`config.mk`:
```
export PLATFORM = ihp-sg13g2
export DESIGN_NAME = pipe_stall_ctrl
export DESIGN_NICKNAME = d
export VERILOG_FILES = /design/src/rtl/pipe_stall_ctrl.sv
export SDC_FILE = /design/constraint.sdc
export NUM_CORES = 1
export LEC_CHECK = 0
export ABC_CLOCK_PERIOD_IN_PS = 3700
export BUFFER_PORTS_ARGS = -buffer_cell sg13g2_buf_4
export CAP_MARGIN = 20
export CELL_PAD_IN_SITES_DETAIL_PLACEMENT = 0
export CELL_PAD_IN_SITES_GLOBAL_PLACEMENT = 1
export CORE_MARGIN = 20
export CORE_UTILIZATION = 33
export CTS_BUF_LIST = sg13g2_buf_2
export DETAILED_ROUTE_END_ITERATION = 16
export HOLD_SLACK_MARGIN = 0.05
export MAX_ROUTING_LAYER = Metal4
export PLACE_DENSITY = 0.95
export SLEW_MARGIN = 20
export SYNTH_ARGS = -nofsm -noshare
export SYNTH_HDL_FRONTEND = slang
export SYNTH_SLANG_ARGS = --single-unit
```
`constraint.sdc`:
```
create_clock -name clk -period 3.7 [get_ports clk]
set_input_delay 1.11 -clock clk [delete_from_list [all_inputs] [get_ports clk]]
set_output_delay 1.11 -clock clk [all_outputs]
set_load 0.01 [all_outputs]
```
`src/rtl/pipe_stall_ctrl.sv`:
```
// Hazard/stall sequencer for the 5-stage pipeline: latch enables and bubble controls.
// Optional stall-cycle performance counter enabled by defining PIPE_STALL_CTRL_PERF_EN.
module pipe_stall_ctrl #(
  parameter int unsigned REG_W      = 5,
  parameter int unsigned MD_TIMEOUT = 40
) (
  input  logic             clk,
  input  logic             reset_n,
  input  logic [REG_W-1:0] d_rs1,
  input  logic [REG_W-1:0] d_rs2,
  input  logic             d_uses_rs1,
  input  logic             d_uses_rs2,
  input  logic             x_is_load,
  input  logic [REG_W-1:0] x_rd,
  input  logic             x_is_md,
  input  logic             x_branch_taken,
  input  logic             md_ready,
  output logic             pc_en,
  output logic             fd_en,
  output logic             dx_en,
  output logic             xm_en,
  output logic             mw_en,
  output logic             fd_bubble,
  output logic             dx_bubble,
  output logic             xm_bubble,
  output logic             md_start,
  output logic             md_timeout,
  output logic [31:0]      stall_cycles
);

  typedef enum logic [0:0] {StRun, StMdWait} state_e;

  state_e     state_q, state_d;
  logic [7:0] cnt_q, cnt_d;

  logic pc_en_c, fd_en_c, dx_en_c, xm_en_c, mw_en_c;
  logic fd_bubble_c, dx_bubble_c, xm_bubble_c, md_start_c, md_timeout_c;
  logic load_use;

  // A load to r0 never creates a hazard.
  assign load_use = x_is_load && (x_rd != '0) &&
                    ((d_uses_rs1 && (d_rs1 == x_rd)) || (d_uses_rs2 && (d_rs2 == x_rd)));

  always_comb begin
    state_d      = state_q;
    cnt_d        = cnt_q;
    pc_en_c      = 1'b1;
    fd_en_c      = 1'b1;
    dx_en_c      = 1'b1;
    xm_en_c      = 1'b1;
    mw_en_c      = 1'b1;
    fd_bubble_c  = 1'b0;
    dx_bubble_c  = 1'b0;
    xm_bubble_c  = 1'b0;
    md_start_c   = 1'b0;
    md_timeout_c = 1'b0;
    unique case (state_q)
      StRun: begin
        if (x_branch_taken) begin
          fd_bubble_c = 1'b1;
          dx_bubble_c = 1'b1;
        end else if (x_is_md) begin
          md_start_c  = 1'b1;
          pc_en_c     = 1'b0;
          fd_en_c     = 1'b0;
          dx_en_c     = 1'b0;
          xm_bubble_c = 1'b1;
          state_d     = StMdWait;
          cnt_d       = 8'd1;
        end else if (load_use) begin
          pc_en_c     = 1'b0;
          fd_en_c     = 1'b0;
          dx_bubble_c = 1'b1;
        end
      end
      StMdWait: begin
        if (md_ready) begin
          state_d = StRun;
          cnt_d   = 8'd0;
        end else if (cnt_q == 8'(MD_TIMEOUT)) begin
          md_timeout_c = 1'b1;
          state_d      = StRun;
          cnt_d        = 8'd0;
        end else begin
          pc_en_c     = 1'b0;
          fd_en_c     = 1'b0;
          dx_en_c     = 1'b0;
          xm_bubble_c = 1'b1;
          cnt_d       = cnt_q + 8'd1;
        end
      end
      default: begin
        state_d = StRun;
        cnt_d   = 8'd0;
      end
    endcase
  end

  always_ff @(posedge clk or negedge reset_n) begin
    if (!reset_n) begin
      state_q <= StRun;
      cnt_q   <= 8'd0;
    end else begin
      state_q <= state_d;
      cnt_q   <= cnt_d;
    end
  end

  // Outputs are forced low for as long as reset is asserted, not just at the edge.
  assign pc_en      = reset_n & pc_en_c;
  assign fd_en      = reset_n & fd_en_c;
  assign dx_en      = reset_n & dx_en_c;
  assign xm_en      = reset_n & xm_en_c;
  assign mw_en      = reset_n & mw_en_c;
  assign fd_bubble  = reset_n & fd_bubble_c;
  assign dx_bubble  = reset_n & dx_bubble_c;
  assign xm_bubble  = reset_n & xm_bubble_c;
  assign md_start   = reset_n & md_start_c;
  assign md_timeout = reset_n & md_timeout_c;

`ifdef PIPE_STALL_CTRL_PERF_EN
  logic [31:0] stall_cycles_q, stall_cycles_d;

  always_comb begin
    stall_cycles_d = stall_cycles_q;
    if (!pc_en && (stall_cycles_q != 32'hFFFF_FFFF)) begin
      stall_cycles_d = stall_cycles_q + 32'd1;
    end
  end

  always_ff @(posedge clk or negedge reset_n) begin
    if (!reset_n) begin
      stall_cycles_q <= 32'd0;
    end else begin
      stall_cycles_q <= stall_cycles_d;
    end
  end

  assign stall_cycles = stall_cycles_q;
`else
  assign stall_cycles = 32'h0;
`endif

endmodule

```
=== Word level (Yosys, flattened, before mapping) ===
Cells that the tools add are included.

* Flip-flop bits (word level): 9
* Output and inout bits: 42
* Logic and storage cells: 51

* Add/subtract/negate cells: 1
* Equality and inequality tests: 5
* Multiplexer cells: 28
* Bitwise logic cells: 8
* Reductions and logical operators: 7

{| class="wikitable"
|+ Operators by type and width
! cell !! number
|-
| 8-bit 2-to-1 mux || 4
|-
| 1-bit 2-to-1 mux || 20
|-
| 8-bit one-hot mux with 2 select lines || 1
|-
| 5-bit == test || 2
|-
| 8-bit by 1-bit adder with 8-bit output, second input constant || 1
|-
| 8-bit by 6-bit == test with 1-bit output, second input constant || 1
|-
| 1-bit bitwise AND || 7
|-
| 1-bit one-hot mux with 2 select lines || 3
|-
| 5-bit nonzero test || 1
|-
| 1-bit logical AND || 4
|-
| 2-bit inequality test, second input constant || 2
|-
| 2-bit AND reduction || 1
|-
| 1-bit logical OR || 1
|-
| 1-bit NOT || 1
|}

=== Depth between registers and ports, before layout ===
Gate-level depths: netlist of the first run.

* Depth in word-level cells: 9
* Gate-level depth with buffers: 6

=== Worst setup path before layout of the first run ===
No wires, ideal clock.

* Path type: input -> output
* Start point: in x_rd[1]
* End point: out pc_en
* Arrival time: 1.795 ns
* Data required time: 2.590 ns
* Setup slack: 0.795 ns
* Cell stages on the path: 6
* Path through: or4_1 -> o21ai_1 -> nand2b_1 -> o21ai_1 -> a21oi_1 -> buf_1

* Word-level cells in the longest chain between the ends: 9
* Elaborated cells on any way between the ends: 13

{| class="wikitable"
|+ RTL lines
! what !! RTL line !! RTL
|-
| start: declaration || 14 || <nowiki>input logic [REG_W-1:0] x_rd,</nowiki>
|-
| 5-bit == test || 42 || <nowiki>((d_uses_rs1 && (d_rs1 == x_rd)) || (d_uses_rs2 && (d_rs2 == x_rd)));</nowiki>
|-
| 1-bit logical AND || 42 ||
|-
| 1-bit logical OR || 42 ||
|-
| 1-bit logical AND * || 41 || <nowiki>assign load_use = x_is_load && (x_rd != '0) &&</nowiki>
|-
| 1-bit 2-to-1 mux * (3 in series) || -- ||
|-
| 1-bit one-hot mux with 2 select lines * || -- ||
|-
| 1-bit bitwise AND * || -- ||
|-
| end: declaration || 18 || <nowiki>output logic pc_en,</nowiki>
|}

Mark *: on every way between the ends. The rest lies on a longest branch, timed or not.

=== Final worst setup path of the first run ===
* Start point: in x_rd[2]
* End point: out dx_bubble

* Word-level cells in the longest chain between the ends: 9
* Elaborated cells on any way between the ends: 13

{| class="wikitable"
|+ RTL lines
! what !! RTL line !! RTL
|-
| 5-bit == test || 42 ||
|-
| 1-bit logical AND || 42 ||
|-
| 1-bit logical OR || 42 ||
|-
| 1-bit logical AND * || 41 ||
|-
| 1-bit 2-to-1 mux * || 70 || <nowiki>end else if (load_use) begin</nowiki>
|-
| 1-bit 2-to-1 mux * || 62 || <nowiki>end else if (x_is_md) begin</nowiki>
|-
| 1-bit 2-to-1 mux * || 59 || <nowiki>if (x_branch_taken) begin</nowiki>
|-
| 1-bit 2-to-1 mux * || 57 || <nowiki>unique case (state_q)</nowiki>
|-
| 1-bit bitwise AND * || 116 || <nowiki>assign dx_bubble = reset_n & dx_bubble_c;</nowiki>
|-
| end: declaration || 24 || <nowiki>output logic dx_bubble,</nowiki>
|}

Marks and branches as above.

==> flow_summary.yaml, run 1 <==
pwr:
  share_seq_of_total_power_pct: 56.7
  irDropWorstVdd_mv: 0.4528
  internal_power_uw: 211.5
  switching_share_pct: 27.61
  clockPowerShare_pct: 12.9
  total_switching_power_uw: 80.73
  pwr-share-comb_pct: 30.4
  total_leakage_power_nw: 140.2
  power_per_cell_area_nw_per_um2: 150.0
placement:
  place_congestion: 0.7601
  io_buf_count: 32
  place.detailed.instances: 151
  detailedPlacementHpwl_um: 3456
worst_setup_path:
  worstReg2RegEnd: "cnt_q[7]"
  timing.critical_path.cells: "buf_4 > xor2_1 > nor4_1 > a22oi_1 > nor4_1 > or2_1 > buf_4"
  cp_max_fo: 3
  timing.rr.start: "cnt_q[0]"
  worstSetupEndpointType: "output port"
  worst-setup-path-type: "input port to output port"
  cp_slowest_stage_delay_ps: 180
  critPathRequiredTime_ps: 2590
  reg2reg_slack_ps: 2630
  worstPathArrival_ps: 1970
  cp_slowest_cell: "nor4_1"
  startpoint_kind_of_the_worst_setup_timing_path: "input port"
  reg2regPathDepth: 5
grt:
  grt_overflow: 0
  grt_first_pass_wirelength_um: 5824
  global_route.usage.total_pct: 6.856
  first_global_vias: 824
  grt_max_degree: 9
  grt_antenna_before_repair: 0
routing:
  via_per_inst: 4.781
  drt-total-wl_um: 3915
  route.vias.total: 741
  number_of_nets_still_failing_antenna_checks_after_routing: 0
  drt-wirelength-per-cell_um: 25.26
  drcViolationCount: 0
  drt_iter0_drc: 61
  dr.pass1.iters: 4
timing:
  clock_skew_ps: 4.515
  drv_fanout: 0
  timing_worst_slew_pin_value_ps: 285.5
  rsz_0062_raised_after_global_routing: "false"
  setup_viol: 0
  finalMaxSlewViolations: 0
  period_share_pct: 83.27
  max_slew_margin_pct: 88.61
  hold_slack_ps: 324.5
  finalSetupTns_ps: 0
  fin_crit_ps: 3081
  fmaxAchievable_ghz: 0.3246
  finalHoldViolations: 0
floorplanning:
  fp.dieW_um: 106.8
  well_tap_count: 0
  io-pin-count: 65
  die_height_um: 106.8
  rows: 16
  start_util_pct: 36.78
  floorplan.die_area_um2: 11410
  core-area_um2: 4006
clock_network:
  htreeDepth: 1
  worstSkewPairLatency_ps: 160
  cts_setup_buffers: 0
  cts-buffers-inserted: 3
  post_cts_resize_count: 0
  maximum_clock_insertion_buffer_count: 2
  clk_transition_reported_paths_ps: 60
  cts_hold_repair.buffers: 0
  tritoncts: "built"
  total_clock_sinks: 9
  cts_root_buf: "buf_2"
synthesis:
  sequential_fraction_of_the_synthesis_area_pct: 29.93
  synthCells: 122
  synth_commonest_cells: "35 x buf_1, 13 x o21ai_1, 10 x xor2_1"
  yosysWarnings: 1
  synth.avg_cell_area_um2: 12.08
  syn_area_um2: 1473
  synth.most_common_cell: "buf_1"
  share_of_the_synthesized_area_in_the_top_cell_type_pct: 29.93
  synthTopCellsByArea: "dfrbpq_1 30%, buf_1 17%, xor2_1 9.9%"
  synth-seq-cells: 9
  synthFlopType: "dfrbpq_1"
  synth_area_leader_cell: "dfrbpq_1"
  synth_cell_types: 23
layout:
  num-nets-final: 179
  area.growth.synth_to_final_pct: 32.27
  final_cell_count_no_fill: 155
  drive_above_1_share_pct: 24.52
  antenna_cells: 0
  fill_cells: 238
outcome:
  status: "finished, final reports clean"
worst_hold_path:
  timing.hold.worst_path_depth: 1
  hold_class: "flip-flop to flip-flop"
  hp-start: "cnt_q[6]"
  worstHoldEndpoint: "cnt_q[6]"
run:
  max-cap-violations: 0
[layout make-up]
| type | instances | area (um2) | area share (%) |
|---|---|---|---|
| Clock buffer | 3 | 27.22 | 1.397 |
| Clock inverter | 1 | 5.443 | 0.2793 |
| Inverter | 4 | 21.77 | 1.117 |
| Multi-Input combinational cell | 73 | 749.3 | 38.45 |
| Sequential cell | 9 | 440.9 | 22.63 |
| Tie cell | 32 | 232.2 | 11.92 |
| Timing Repair Buffer | 33 | 471.7 | 24.21 |
[power by group through the flow]
stage | sequential, mW | combinational [mW] | clock, mW
after global placement | 0.167 | 0.0839 | 0
final | 0.166 | 0.0889 | 0.0377
after detailed placement | 0.168 | 0.0868 | 0
after CTS | 0.166 | 0.0874 | 0.0388
after global routing | 0.167 | 0.0989 | 0.0426
after floorplan | 0.163 | 0.0572 | 0
[worst max-delay path, delay by kind of cell]
family | cells | cell delay (ps)
compound gates | 1 | 130
xor+xnor | 1 | 100
buf+inv | 2 | 160
simple gates | 3 | 470
[how the worst max path moves through the flow]
| stage | from | to | slack, ps | cells past startpoint |
|---|---|---|---|---|
| after floorplan | x_rd[1] | pc_en | 800 | 6 |
| after global placement | x_rd[2] | dx_bubble | 670 | 7 |
| after detailed placement | x_rd[2] | dx_bubble | 610 | 7 |
| after CTS | x_rd[2] | dx_bubble | 610 | 7 |
| after global routing | x_rd[2] | dx_bubble | 530 | 7 |
| final | x_rd[2] | dx_bubble | 620 | 7 |
[sequential cells by signal, summed over array words and instances (netlist names)]
register and count:
cnt_q 8, state_q 1
[metal layers]
| layer | track usage, % | vias to the layer above | routed length (um) |
|---|---|---|---|
| Metal1 | - | 411 | - |
| Metal3 | 8.877 | 12 | 1989 |
| Metal4 | 0 | 0 | 33 |
| Metal5 | - | - | 0 |
| Metal2 | 11.01 | 318 | 1892 |
[logic make-up after synthesis]
family	Yosys count	share of synthesized area [%]
simple gates	43	27.71
xor+xnor	12	11.82
other cells	1	0.4926
compound gates	18	11.33
buf+inv	39	18.72
flops	9	29.93
[metrics by stage]
| step | setup slack, ps | utilization, % | cell area, um2 | power (mW) |
|---|---|---|---|---|
| after floorplan | 795.4 | - | 1698 | 0.2205 |
| after global routing | 533.3 | 48.64 | 1949 | 0.3086 |
| after CTS | 613.3 | 48.64 | 1949 | 0.2918 |
| after detailed placement | 613.6 | 47.83 | 1916 | 0.2546 |
| after global placement | 665.3 | 47.83 | 1916 | 0.2514 |
| final | 619.1 | 48.64 | 1949 | 0.2924 |
[cell usage in the layout (no fill, tap or decap)]
cell type	n
nand2b_1	7
nor4_2	1
and2_2	2
xnor2_1	2
and2_1	4
a22oi_1	2
nor3_1	2
dfrbpq_1	9
tielo	32
buf_4	32
nor2_1	7
and4_1	1
buf_2	3
xor2_1	10
and3_1	2
nand2_1	5
inv_1	5
nor4_1	3
buf_1	1
or4_1	1
or2_1	3
nor2b_1	2
a21oi_1	3
o21ai_1	13
nand3_1	3
Note: power is estimated with default switching activity, not from simulation.
==> run 2, diff against run 1 <==
ABC_CLOCK_PERIOD_IN_PS = 3100   (was 3700)
CORE_ASPECT_RATIO = 0.8   (was default)
CORE_UTILIZATION = 30   (was 33)
PLACE_DENSITY = 0.88   (was 0.95)
clock period = 3.1 ns   (was 3.7 ns; I/O delays follow)
==> flow_summary.yaml, run 2 (synthesis gave the netlist of run 1 again) <==
worst_setup_path:
  cp_max_fo: 3
  worst-setup-path-type: "input port to output port"
  cp_slowest_stage_delay_ps: 210
  cp_slowest_cell: "or4_1"
  critical_path.top_delay_family: "compound AO/OA/AOI/OAI gates"
  startpoint_kind_of_the_worst_setup_timing_path: "input port"
  reg2regPathDepth: 5
  logic_depth_of_the_worst_setup_path_including_buffers: 7
  timing.critical_path.cells: "buf_4 > or4_1 > o21ai_1 > nand2b_1 > o21ai_1 > a21oi_1 > buf_4"
  worstSetupEndpointType: "output port"
  critical_path_buf_inv_count: 2
  critPathRequiredTime_ps: 2170
  worstPathArrival_ps: 1750
grt:
  grt_overflow: 0
  first_global_vias: 812
  grt_max_degree: 9
  grt_first_pass_wirelength_um: 5882
  global_route.usage.total_pct: 6.340
  grt_antenna_before_repair: 0
layout:
  sequential_cell_area_um2: 440.9
  fill_cells: 280
  area.growth.synth_to_final_pct: 32.76
  antenna_cells: 0
  largest_register_ff_count: 8
  drive_above_1_share_pct: 24.36
  registers_with_the_highest_flip_flop_counts: "cnt_q x8, state_q x1"
  top_register: "cnt_q"
  num-nets-final: 180
  multi_input_combinational_cell_area_um2: 749.3
  top_library_cells_by_usage_in_the_layout_fill_and_taps_aside: "32 x tielo, 32 x buf_4, 13 x o21ai_1"
placement:
  io_buf_count: 32
  detailedPlacementHpwl_um: 3476
  place_congestion: 0.6646
routing:
  wirelength_metal2_um: 2417
  drt_iter0_drc: 60
  drt-total-wl_um: 3948
  dr.pass1.iters: 4
  route.metal4.wl_um: 95
  route.metal3.wl_um: 1435
  drcViolationCount: 0
  route.vias.total: 750
  topRoutingLayerUsed: "Metal4"
  via_per_inst: 4.808
  drt-wirelength-per-cell_um: 25.31
  number_of_nets_still_failing_antenna_checks_after_routing: 0
floorplanning:
  core-area_um2: 4409
  fp.dieW_um: 118.4
  die_height_um: 102.7
  well_tap_count: 0
  rows: 15
  start_util_pct: 33.42
  floorplan.die_area_um2: 12150
  io-pin-count: 65
timing:
  drv_fanout: 0
  fin_crit_ps: 2676
  fmaxAchievable_ghz: 0.3737
  max_slew_margin_pct: 91.09
  clock_skew_ps: 9.357
  timing_worst_slew_pin_value_ps: 223.3
  rsz_0062_raised_after_global_routing: "false"
  finalHoldViolations: 0
  setup_viol: 0
  finalMaxSlewViolations: 0
  finalSetupTns_ps: 0
  period_share_pct: 86.33
clock_network:
  cts_root_buf: "buf_2"
  clk_transition_reported_paths_ps: 50
  post_cts_resize_count: 0
  cts_hold_repair.buffers: 0
  tritoncts: "built"
  worstSkewPairLatency_ps: 160
  total_clock_sinks: 9
  htreeDepth: 1
  cts-buffers-inserted: 3
  cts_setup_buffers: 0
  maximum_clock_insertion_buffer_count: 2
run:
  max-cap-violations: 0
pwr:
  total_leakage_power_nw: 163.6
  irDropWorstVdd_mv: 0.8257
  power_per_cell_area_nw_per_um2: 179.9
  total_power_uw: 351.9
worst_hold_path:
  timing.hold.worst_path_depth: 1
  hold_class: "flip-flop to flip-flop"
outcome:
  status: "finished, final reports clean"
run 2: cell types whose count changed in the layout (fill, tap and decap cells not counted), sizes merged:
| cell | previous run | this run |
|---|---|---|
| buf | 36 | 37 |
run 2: final cells by class:
cell class | count | share of cell area, %
tie cells | 32 | 11.87
multi-input cells | 73 | 38.31
flip-flops and latches | 9 | 22.54
inverters | 4 | 1.113
clock inverters | 1 | 0.2783
clock buffers | 3 | 1.391
repair buffers | 34 | 24.49
run 2: final timing paths:
path / start / end / slack (ps)
max: x_rd[1] / fd_en / 420
max reg2reg: cnt_q[0] / cnt_q[7] / 2030
min in group asynchronous: reset_n / cnt_q[2] / 960
min reg2reg: cnt_q[6] / cnt_q[6] / 320
max in group asynchronous: reset_n / cnt_q[5] / 1840
min: cnt_q[6] / cnt_q[6] / 320
run 2: per-stage QoR:
step	utilization, %	hold slack, ps	setup WS, ps	cell area [um2]	std cells
3_5_place_dp	43.62	304.6	435.7	1923	152
6_report	44.36	318.0	423.7	1956	156
5_1_grt	44.36	357.3	352.1	1956	156
2_1_floorplan	-	281.2	555.4	1698	153
4_1_cts	44.36	323.1	435.3	1956	156
3_3_place_gp	43.62	299.9	441.0	1923	152
run 2: power by group:
part / total (mW) / internal (mW) / switching, mW
logic: 0.106 / 0.0528 / 0.0535
clock network: 0.0482 / 0.0203 / 0.0278
registers: 0.197 / 0.180 / 0.0176
run 2: per-layer routing:
layer   vias to the layer above  track usage [%]
Metal5                        -                -
Metal4                        0                0
Metal3                       14            6.127
Metal2                      325            12.96
Metal1                      411                -
